### src/rtl/plus_operator_adder.sv
// Reference adder: Sum = A + B + Cin with unsigned carry-out and signed overflow,
// offered both combinationally and through a one-cycle registered path with valid.
module plus_operator_adder #(
  parameter int WIDTH = 32
) (
  input  logic             clk,
  input  logic             rst_n,
  input  logic [WIDTH-1:0] A,
  input  logic [WIDTH-1:0] B,
  input  logic             Cin,
  input  logic             in_valid,
  output logic [WIDTH-1:0] Sum,
  output logic             Cout,
  output logic             Ovf,
  output logic [WIDTH-1:0] sum_q,
  output logic             cout_q,
  output logic             ovf_q,
  output logic             out_valid
);

  localparam int MSB = WIDTH - 1;

  // Signed overflow: operands agree in sign but the result does not.
  function automatic logic signed_ovf(input logic a_msb, input logic b_msb,
                                      input logic s_msb);
    return (a_msb == b_msb) && (s_msb != a_msb);
  endfunction

  logic [WIDTH:0]   result;
  logic [WIDTH-1:0] sum_d;
  logic             cout_d;
  logic             ovf_d;
  logic             out_valid_d;
  logic             out_valid_q;

  always_comb begin
    result = {1'b0, A} + {1'b0, B} + {{WIDTH{1'b0}}, Cin};
    Sum    = result[MSB:0];
    Cout   = result[WIDTH];
    Ovf    = signed_ovf(A[MSB], B[MSB], result[MSB]);
  end

  // Capture stage: load on in_valid, otherwise hold the last result.
  always_comb begin
    sum_d       = sum_q;
    cout_d      = cout_q;
    ovf_d       = ovf_q;
    out_valid_d = in_valid;
    if (in_valid) begin
      sum_d  = Sum;
      cout_d = Cout;
      ovf_d  = Ovf;
    end
  end

  always_ff @(posedge clk or negedge rst_n) begin
    if (!rst_n) begin
      sum_q       <= '0;
      cout_q      <= 1'b0;
      ovf_q       <= 1'b0;
      out_valid_q <= 1'b0;
    end else begin
      sum_q       <= sum_d;
      cout_q      <= cout_d;
      ovf_q       <= ovf_d;
      out_valid_q <= out_valid_d;
    end
  end

  assign out_valid = out_valid_q;

endmodule

### config.mk
export PLATFORM = asap7
export DESIGN_NAME = plus_operator_adder
export DESIGN_NICKNAME = d
export VERILOG_FILES = /design/src/rtl/plus_operator_adder.sv
export SDC_FILE = /design/constraint.sdc
export NUM_CORES = 1
export LEC_CHECK = 0
export BUFFER_PORTS_ARGS = -buffer_cell BUFx2_ASAP7_75t_R
export CAP_MARGIN = 20
export CELL_PAD_IN_SITES_DETAIL_PLACEMENT = 1
export CELL_PAD_IN_SITES_GLOBAL_PLACEMENT = 1
export CORE_MARGIN = 3
export CORE_UTILIZATION = 35
export CORNER = BC
export CTS_CLUSTER_SIZE = 20
export DETAILED_ROUTE_END_ITERATION = 6
export PLACE_DENSITY = 0.82
export SLEW_MARGIN = 20
export SYNTH_ARGS = -nofsm -noshare
export SYNTH_HDL_FRONTEND = slang
export SYNTH_SLANG_ARGS = --single-unit
### constraint.sdc
# times in ps, capacitances in fF
create_clock -name clk -period 290 [get_ports clk]
set_clock_uncertainty 5 [all_clocks]
set_input_delay 0 -clock clk [delete_from_list [all_inputs] [get_ports clk]]
set_output_delay 0 -clock clk [all_outputs]
set_load 1 [all_outputs]
== After elaboration in Yosys (flattened, before gate mapping) ==
Index checks and enable logic that the tools add are counted.
Word-level totals
  flip-flop bits (word level): 35
  input port bits: 68
  output and inout bits: 69
  word-level logic and storage cells: 9
Operators by class
  $add $sub $neg: 2
  equal/unequal tests: 2
  reductions and logical operators: 1
Operators by type and width (number)
  32-bit by 32-bit adder with 33-bit output: 1
  33-bit by 1-bit adder with 33-bit output: 1
  1-bit == test: 1
  1-bit logical AND: 1
  1-bit inequality test: 1

== Logic depth before layout (Yosys ltp) ==
Gate-level depths: netlist (run 1).
  depth after elaboration: 4
  mapped depth: 11
  depth with buffers taken out: 11

== Worst setup path after synthesis (run 1) ==
OpenSTA, ideal clock, no wires.
  path type: input port to flip-flop
  start: input port B[0]
  end: register sum_q[30]
  setup time: 14.7 ps
  data arrival time: 189.2 ps
  required time: 270.3 ps
  setup slack: 81.2 ps
  cell stages on the path: 11
  path buffers: 0
  cells stage by stage: FAx1 INVx1 FAx1 INVx1 MAJx2 OAI21x1 NAND3x1 AO21x1 AO21x1 XOR2x2 OA21x2
On the way
  cells in the longest elaborated chain, start to end: 2
Ends and longest elaborated chain
  start, declared: line 9  | input logic [WIDTH-1:0] B,
  32-bit by 32-bit adder with 33-bit output: line 37  | result = {1'b0, A} + {1'b0, B} + {{WIDTH{1'b0}}, Cin};
  33-bit by 1-bit adder with 33-bit output: line 37
  via Sum[30]: line 12  | output logic [WIDTH-1:0] Sum,
  end signal, assigned: line 63  | sum_q <= sum_d;
  end, declared: line 15  | output logic [WIDTH-1:0] sum_q,
The timed path passes the listed nets, and every way through them passes these cells.
A chain may end at the register's enable or synchronous reset.

== Worst setup path after layout (run 1) ==
  start: input port Cin
  end: output port Sum[31]
On the way
  cells in the longest elaborated chain, start to end: 1
Ends and longest elaborated chain
  start, declared: line 10  | input logic Cin,
  33-bit by 1-bit adder with 33-bit output: line 37
  end, declared: line 12
No other way between the ends.

==> results.json, run 1 <==
{
  "status": "finished clean",
  "grt_pass1_vias": 4985,
  "power_frac_comb_pct": 57.9,
  "synth_area_leaders": "DFFASRHQNx1 (23%), XOR2x2 (12%), AND2x2 (8.6%), MAJx2 (8.5%), AO21x1 (5.8%)",
  "fin_cells": 749,
  "areaGrowthSynthToFinish_pct": 26.4,
  "io_buffers": 136,
  "dp.cells": 720,
  "wire_per_inst_microns": 2.44,
  "vias": 4944,
  "critPathMaxStageDelay_ps": 34,
  "dr_wl_m4_microns": 197,
  "pin_count": 137,
  "yosysMostFrequentCell": "AND2x2",
  "synth_top_area_share_pct": 22.5,
  "dr.pass1.iters": 4,
  "cts_buffer_depth": 2,
  "cts_buffers": 5,
  "cts_max_level": 2,
  "reg2reg_depth": 3,
  "synthSimpleGateAreaFrac_pct": 23.0,
  "yosysSeqAreaShare_pct": 22.5,
  "timing_worst_slew_pin_value_ps": 133,
  "grt-ovfl-total": 0,
  "ys_warn_count": 1,
  "p_sw_share_pct": 36.3,
  "antenna_cells": 0,
  "ctsResizeCount": 0,
  "vias_per_cell": 6.60,
  "fin_crit_ps": 272,
  "cp-start-kind": "input port",
  "r2r_start": "sum_q[31]$_DFFE_PN0P_",
  "hold_depth": 4,
  "path_delay_family": "compound AO/OA/AOI/OAI gates",
  "synth_common_cells": "AND2x2 (58), INVx1 (48), XOR2x2 (45)",
  "p_leak_nw": 46.7,
  "grt_max_degree": 39,
  "r2r_end": "sum_q[31]$_DFFE_PN0P_",
  "grtUsageTotal_pct": 5.96,
  "cp.buffers_inverters": 5,
  "reg2reg_slack_ps": 187,
  "rows": 47,
  "cp-end-kind": "output pin",
  "vdd_drop_max_uv": 3330,
  "synth-compound-area-share_pct": 23.2,
  "clkPwrFrac_pct": 15.6,
  "top_layer_used": "M5",
  "p_seq_share_pct": 26.5,
  "fmax_mhz": 3680,
  "drv_cap": 0,
  "dieWidth_microns": 19.0,
  "internal_power_uw": 557,
  "antenna_left": 0,
  "dieArea_sq_um": 360,
  "max-slew-margin-rel_pct": 58.4,
  "cp.arrival_ps": 267,
  "drt-total-wl_mm": 1.83,
  "synth_cell_type_count": 42,
  "final_net_count": 724,
  "fin_crit_sh_pct": 93.7,
  "clock-sinks": 35,
  "synthArstFlopShare_pct": 100,
  "powerDensity_nw_per_um2": 11700,
  "crit_required_ps": 285,
  "synth-xor-area-share_pct": 16.6,
  "hpwlAfterDp_mm": 1.58,
  "post-route-worst-setup-slack_ps": 18.1,
  "hold_path.class": "input port to register",
  "fin_tns_setup_ps": 0,
  "drive_above_1_share_pct": 59.1,
  "rsz0062_at_grt": "no",
  "post-place-ws_ps": 42.2,
  "finalSetupViolations": 0,
  "synth_comb_area_leader": "compound AO/OA/AOI/OAI gates",
  "min_from": "A[25]",
  "cp_max_fo": 8,
  "path_class": "input port to output pin",
  "syn_area_sq_um": 58.9,
  "cts_tree": "done",
  "wirelength_m2_microns": 603,
  "synthCells": 470,
  "gp_congestion": 0.572,
  "cts-root-buf": "BUFx4",
  "synth.avg_cell_area_sq_um": 0.125,
  "path_clk_slew_ps": 17,
  "drc": 0,
  "initial_core_util_pct": 36.0,
  "yosysTopAreaCell": "DFFASRHQNx1",
  "synth_adder_area_share_pct": 9.15,
  "power.net_switching_uw": 317,
  "hold-path-endpoint": "sum_q[25]$_DFFE_PN0P_",
  "cts_setup_buffers": 0,
  "hold_viol": 0,
  "grt_first_pass_wirelength_mm": 2.75,
  "synth-seq-cells": 35,
  "wl_m3_microns": 844,
  "ctsHoldBuffers": 21,
  "drt_iter0_drc": 120,
  "clk_latency_ps": 41,
  "finalMaxSlewViolations": 0,
  "synthFlopType": "DFFASRHQNx1",
  "placed_cell_area_sq_um": 72.1,
  "cp_slowest_cell": "AO21x1",
  "die_h_microns": 19.0,
  "crit_path_cell_trace": "BUFx2 > BUFx2 > BUFx2 > FAx1 > INVx1 > AO21x1 > AO21x1 > AO32x2 > AO21x2 > AO21x1 > AO21x1 > XOR2x2 > BUFx2",
  "core_sq_um": 164,
  "stdcell_area_sq_um": 74.5
}
-- flip-flops by register name (all words and copies together) (netlist names) --
register / count
sum_q: 32
cout_q: 1
out_valid: 1
ovf_q: 1
-- power groups by stage --
stage	sequential, mW	combinational [mW]	clock, mW
floorplan	0.232	0.340	0
detailed placement	0.236	0.505	0
CTS	0.232	0.515	0.140
global placement	0.235	0.500	0
finish	0.231	0.506	0.137
global route	0.233	0.534	0.145
-- placed cells by master, fill, tap and decap left out, types with 7 or more instances in the layout --
master,netlist,final
OA21x2,31,31
AOI21x1,10,10
MAJx2,38,38
NAND2x1,33,33
DFFASRHQNx1,35,35
INVx1,48,47
TIEHIx1,1,35
OA211x2,8,8
AO221x1,7,7
OR3x1,7,7
AO21x1,39,39
BUFx2,13,159
OR2x2,9,9
AND3x1,17,17
XNOR2x2,16,16
AND2x2,58,58
NOR2x1,12,12
XOR2x2,45,45
-- worst min-delay path: stages --
cell,delay (ps)
BUFx2,13
XOR2x2,21
AND2x2,16
AOI221x1,10
-- through the flow --
step / hold WS, ps / total power, mW / util [%]
floorplan: -21.9 / 0.572 / -
global placement: 18.8 / 0.734 / 44.0
detailed placement: 19.1 / 0.741 / 44.0
CTS: 0.0408 / 0.887 / 45.5
global route: 0.697 / 0.912 / 45.5
finish: 0.856 / 0.874 / 45.5
-- routing by layer --
layer | up-vias | global-route usage [%]
M2 | 2676 | 10.5
M5 | 0 | 3.68
M6 | 0 | 0
M3 | 240 | 11.9
M7 | - | 0
M1 | 1930 | -
M4 | 98 | 3.22
-- cells by family (layout without fill, tap and decap cells) --
logic type,Yosys count,in the layout
flops,35,35
simple gates,150,150
buf+inv,63,214
compound gates,120,120
other cells,1,35
fa+ha+maj,40,40
xor+xnor,61,61
-- worst max path at each step --
stage / from / endpoint / slack [ps] / cells after the start
5_1_grt: Cin / Sum[31] / 8 / 13
6_report: Cin / Sum[31] / 18 / 13
4_1_cts: Cin / Sum[31] / 20 / 13
3_5_place_dp: B[0] / Sum[31] / 42 / 11
3_3_place_gp: B[0] / Sum[31] / 44 / 11
2_1_floorplan: B[0] / sum_q[30]$_DFFE_PN0P_ / 81 / 11
-- layout make-up --
| type | count | area [sq um] |
|---|---|---|
| Clock buffer | 8 | 0.889 |
| Tap cell | 94 | 2.74 |
| Tie cell | 35 | 1.53 |
| Multi-Input combinational cell | 371 | 42.4 |
| Timing Repair Buffer | 158 | 11.6 |
| Fill cell | 1137 | 89.3 |
| Inverter | 48 | 2.11 |
| Sequential cell | 35 | 13.3 |
No activity file was read; power rests on OpenSTA's default activity.
==> run 2: changes to the inputs <==
- CORE_ASPECT_RATIO: not set -> 0.75
==> run 2 against run 1 <==
Cell count down 1.2%. Global-route usage hardly changed. Register-to-register slack about the same. Sequential share of layout area hardly changed. Via count increased by 1.2%. Hold slack improved by 1.2 ps. Largest power group unchanged.
==> results.json, run 2 (same netlist as run 1, synthesis figures left out) <==
{
  "drt_iter0_drc": 96,
  "cp.arrival_ps": 269,
  "r2r_start": "sum_q[28]$_DFFE_PN0P_",
  "p_total_uw": 879,
  "clock-sinks": 35,
  "hold-path-endpoint": "sum_q[2]$_DFFE_PN0P_",
  "drv_cap": 0,
  "dieWidth_microns": 21.0,
  "hold_depth": 4,
  "core_sq_um": 162,
  "initial_core_util_pct": 36.5,
  "vias": 5004,
  "fin_tns_setup_ps": 0,
  "post-place-ws_ps": 40.6,
  "vias_per_cell": 6.76,
  "cts_setup_buffers": 0,
  "reg2reg_slack_ps": 188,
  "grt_use_m2_pct": 12.0,
  "antenna_cells": 0,
  "io_buffers": 136,
  "finalMaxSlewViolations": 0,
  "clkPwrFrac_pct": 15.9,
  "timing_worst_slew_pin_value_ps": 131,
  "grt.m4_usage_pct": 3.13,
  "cts_buffer_depth": 2,
  "power_frac_comb_pct": 57.8,
  "path_class": "input port to output pin",
  "powerDensity_nw_per_um2": 11800,
  "min_from": "A[2]",
  "drive_above_1_share_pct": 59.4,
  "regMostFlops": "sum_q",
  "cp-end-kind": "output pin",
  "post-route-worst-setup-slack_ps": 16.4,
  "ctsHoldBuffers": 24,
  "cts_buffers": 5,
  "internal_power_uw": 554,
  "dieArea_sq_um": 362,
  "pin_count": 137,
  "p_leak_nw": 47.0,
  "regArea_sq_um": 13.3,
  "grt-busiest-layer": "M2",
  "hold_path.class": "input port to register",
  "grt_max_degree": 36,
  "final_common_cell": "BUFx2",
  "cp-start-kind": "input port",
  "rows": 40,
  "gp_congestion": 0.542,
  "nFillCells": 1141,
  "multiInputGateArea_sq_um": 42.4,
  "max-slew-margin-rel_pct": 59.2,
  "crit_required_ps": 285,
  "antenna_left": 0,
  "path_clk_slew_ps": 18,
  "dr.pass1.iters": 2,
  "grt-ovfl-total": 0,
  "p_sw_share_pct": 36.9,
  "status": "finished clean",
  "largest_reg_flops": 32,
  "layout_common_cells": "BUFx2 (160), AND2x2 (58), INVx1 (47)",
  "rsz0062_at_grt": "no",
  "ctsResizeCount": 0,
  "final_net_count": 729,
  "grt_first_pass_wirelength_mm": 2.74,
  "die_h_microns": 17.2,
  "reg2reg_depth": 2,
  "fin_crit_sh_pct": 94.4,
  "cts-root-buf": "BUFx4",
  "hpwlAfterDp_mm": 1.60,
  "drc": 0,
  "wire_per_inst_microns": 2.48,
  "grt_pass1_vias": 4896,
  "fmax_mhz": 3650,
  "clk_latency_ps": 41,
  "cp_max_fo": 8,
  "power.net_switching_uw": 324,
  "drt-total-wl_mm": 1.84,
  "r2r_end": "sum_q[28]$_DFFE_PN0P_",
  "areaGrowthSynthToFinish_pct": 26.4,
  "grtUsageTotal_pct": 5.92,
  "p_seq_share_pct": 26.3,
  "cts_tree": "done",
  "vdd_drop_max_uv": 3350,
  "hold_viol": 0,
  "grt_use_m3_pct": 10.3,
  "finalSetupViolations": 0,
  "cts_max_level": 2,
  "fin_crit_ps": 274
}
[run 2: through the flow]
step / instances / hold slack, ps / utilization [%] / area, sq um
2_1_floorplan: 504 / -21.9 / - / 60.4
3_3_place_gp: 708 / 21.3 / 44.5 / 71.8
3_5_place_dp: 708 / 21.0 / 44.5 / 71.8
4_1_cts: 740 / 1.33 / 46.1 / 74.5
5_1_grt: 740 / 1.44 / 46.1 / 74.5
6_report: 740 / 2.05 / 46.1 / 74.5
[run 2: layer usage]
metal  share of wire (%)  wire (microns)
M6                     0               0
M5                    10             191
M4                    12             222
M3                    40             739
M2                    37             685
M7                     0               0
[run 2: area by class of cell]
cell class	count	area share, %
inverters	48	2.84
clock buffers	6	0.998
tie cells	35	2.05
well taps	80	3.13
multi-input cells	371	56.8
clock inverters	2	0.235
flip-flops and latches	35	17.8
repair buffers	163	16.1
[run 2: power groups by stage]
stage / clock, mW / sequential, mW / combinational [mW]
after CTS: 0.141 / 0.231 / 0.518
after floorplan: 0 / 0.232 / 0.340
after detailed placement: 0 / 0.235 / 0.505
final: 0.140 / 0.231 / 0.508
after global placement: 0 / 0.235 / 0.500
after global routing: 0.146 / 0.233 / 0.538
[run 2: how the worst max path moves through the flow]
stage / from / endpoint / slack [ps] / cells past startpoint
detailed placement: B[0] / Sum[31] / 41 / 11
CTS: Cin / Sum[31] / 18 / 13
floorplan: B[0] / sum_q[30]$_DFFE_PN0P_ / 81 / 11
global route: Cin / Sum[31] / 8 / 13
finish: Cin / Sum[31] / 16 / 13
global placement: B[0] / Sum[31] / 43 / 11
[run 2: critical path: stages]
cell and delay (ps):
BUFx2 11, BUFx2 12, BUFx2 14, FAx1 17, INVx1 15, AO21x1 20, AO21x1 16, AO32x2 31
AO21x2 27, AO21x1 34, AO21x1 27, XOR2x2 26, BUFx2 13
==> run 3: changes to the inputs <==
- PLACE_DENSITY: 0.82 -> 0.7
==> run 3 against run 2 <==
Hold slack improved by 0.10 ps. Setup slack improved by 13 ps. Wire length decreased by 0.82%. Cell count decreased by 0.68%. Count of clock-buffer cells in the layout increased by 2. Total power decreased by 0.47%. Critical endpoint unchanged. Largest power group unchanged.
==> results.json, run 3 (same netlist as run 1, synthesis figures left out) <==
{
  "rsz0062_at_grt": "no",
  "hold_depth": 5,
  "gp_congestion": 0.536,
  "cts_tree": "done",
  "final_common_cell": "BUFx2",
  "finalMaxSlewViolations": 0,
  "p_total_uw": 875,
  "grt-ovfl-total": 0,
  "hold_path.class": "input port to register",
  "regArea_sq_um": 13.3,
  "drc": 0,
  "p_leak_nw": 46.6,
  "cp-end-kind": "output pin",
  "reg2reg_depth": 2,
  "vias_per_cell": 6.76,
  "fin_crit_ps": 260,
  "cts_buffers": 5,
  "antenna_cells": 0,
  "final_net_count": 724,
  "cp_slowest_cell": "AO21x1",
  "nFillCells": 1134,
  "status": "finished clean",
  "largest_reg_flops": 32,
  "die_h_microns": 17.2,
  "hold_ws_ps": 2.15,
  "finalSetupViolations": 0,
  "timing_worst_slew_pin_value_ps": 121,
  "cp-start-kind": "input port",
  "rows": 40,
  "cp.arrival_ps": 255,
  "regMostFlops": "sum_q",
  "stdcell_area_sq_um": 74.1,
  "wire_per_inst_microns": 2.48,
  "cts-root-buf": "BUFx4",
  "hpwlAfterDp_mm": 1.59,
  "powerDensity_nw_per_um2": 11800,
  "areaGrowthSynthToFinish_pct": 25.6,
  "vias": 4971,
  "path_clk_slew_ps": 16,
  "max-slew-margin-rel_pct": 62.3,
  "cp.buffers_inverters": 4,
  "fmax_mhz": 3840,
  "dr.pass1.iters": 3,
  "placed_cell_area_sq_um": 71.6,
  "multiInputGateArea_sq_um": 42.4,
  "crit_required_ps": 285,
  "critPathMaxStageDelay_ps": 34,
  "dieWidth_microns": 21.0,
  "drt_iter0_drc": 100,
  "grtUsageTotal_pct": 5.92,
  "dieArea_sq_um": 362,
  "core_sq_um": 162,
  "vdd_drop_max_uv": 2830,
  "layout_common_cells": "BUFx2 (158), AND2x2 (58), INVx1 (47)",
  "fin_tns_setup_ps": 0,
  "crit_top_cell": "AO21x1",
  "clk_latency_ps": 41,
  "drt-total-wl_mm": 1.82,
  "io_buffers": 136,
  "drive_above_1_share_pct": 59.1,
  "hold_viol": 0,
  "clock-sinks": 35,
  "cp.depth": 12,
  "grt_max_degree": 38,
  "cts_buffer_depth": 2,
  "cts_max_level": 2,
  "cp_max_fo": 8,
  "pin_count": 137,
  "grt_first_pass_wirelength_mm": 2.74,
  "crit_path_cell_trace": "BUFx2 > BUFx2 > FAx1 > INVx1 > AO21x1 > AO21x1 > AO32x2 > AO21x2 > AO21x1 > AO21x1 > XOR2x2 > BUFx2",
  "grt_pass1_vias": 4763,
  "path_delay_family": "compound AO/OA/AOI/OAI gates",
  "drv_cap": 0,
  "fin_crit_sh_pct": 89.8,
  "path_class": "input port to output pin",
  "initial_core_util_pct": 36.5,
  "antenna_left": 0,
  "ctsResizeCount": 0
}
==> run 3: through the flow <==
step                std cells  util (%)  setup slack, ps
floorplan                 504         -             81.2
global placement          706      44.3             42.8
global route              735      45.8             22.2
CTS                       735      45.8             30.3
finish                    735      45.8             29.5
detailed placement        706      44.3             40.1
==> run 3: repair_timing <==
action	in CTS	in global routing
setup buffers	0	0
hold buffers	21	0
endpoints found under the hold margin	46	0
==> run 3: where the power goes <==
group          switching, mW  leakage [nW]  total (mW)  internal [mW]
logic                  0.228          41.7       0.505          0.277
clock network         0.0619         0.728       0.138         0.0765
registers             0.0242          4.24       0.231          0.207
==> run 3: final timing paths <==
path	from	endpoint	slack, ps
max	Cin	Sum[31]	30
min	A[0]	sum_q[0]$_DFFE_PN0P_	2
max reg2reg	sum_q[28]$_DFFE_PN0P_	sum_q[28]$_DFFE_PN0P_	187
min reg2reg	sum_q[20]$_DFFE_PN0P_	sum_q[20]$_DFFE_PN0P_	43
max in group asynchronous	rst_n	sum_q[30]$_DFFE_PN0P_	248
min in group asynchronous	rst_n	sum_q[1]$_DFFE_PN0P_	5
==> run 3: final cells by class <==
| cell class | instances | share of cell area, % |
|---|---|---|
| sequential | 35 | 17.9 |
| tap | 80 | 3.15 |
| clock buffer | 8 | 1.26 |
| multi-input combinational | 371 | 57.2 |
| timing repair buffer | 158 | 15.6 |
| inverter | 48 | 2.85 |
| tie | 35 | 2.07 |
==> run 3: layer usage <==
layer,routed length [microns],track usage (%),share of wire [%],vias to the layer above
M1,-,-,-,1930
M2,703,12.6,39,2695
M3,750,10.4,41,254
M4,218,3.30,12,92
M5,151,2.96,8.3,0
M6,0,0,0,0
M7,0,0,0,-
==> run 3: tightest hold or removal path, delay by kind of cell <==
kind | cells | cell delay (ps)
AO/OA/AOI/OAI | 1 | 11
AND/OR/NAND/NOR | 1 | 6
adder cells (fa/ha/maj) | 1 | 16
buffers and inverters | 2 | 28
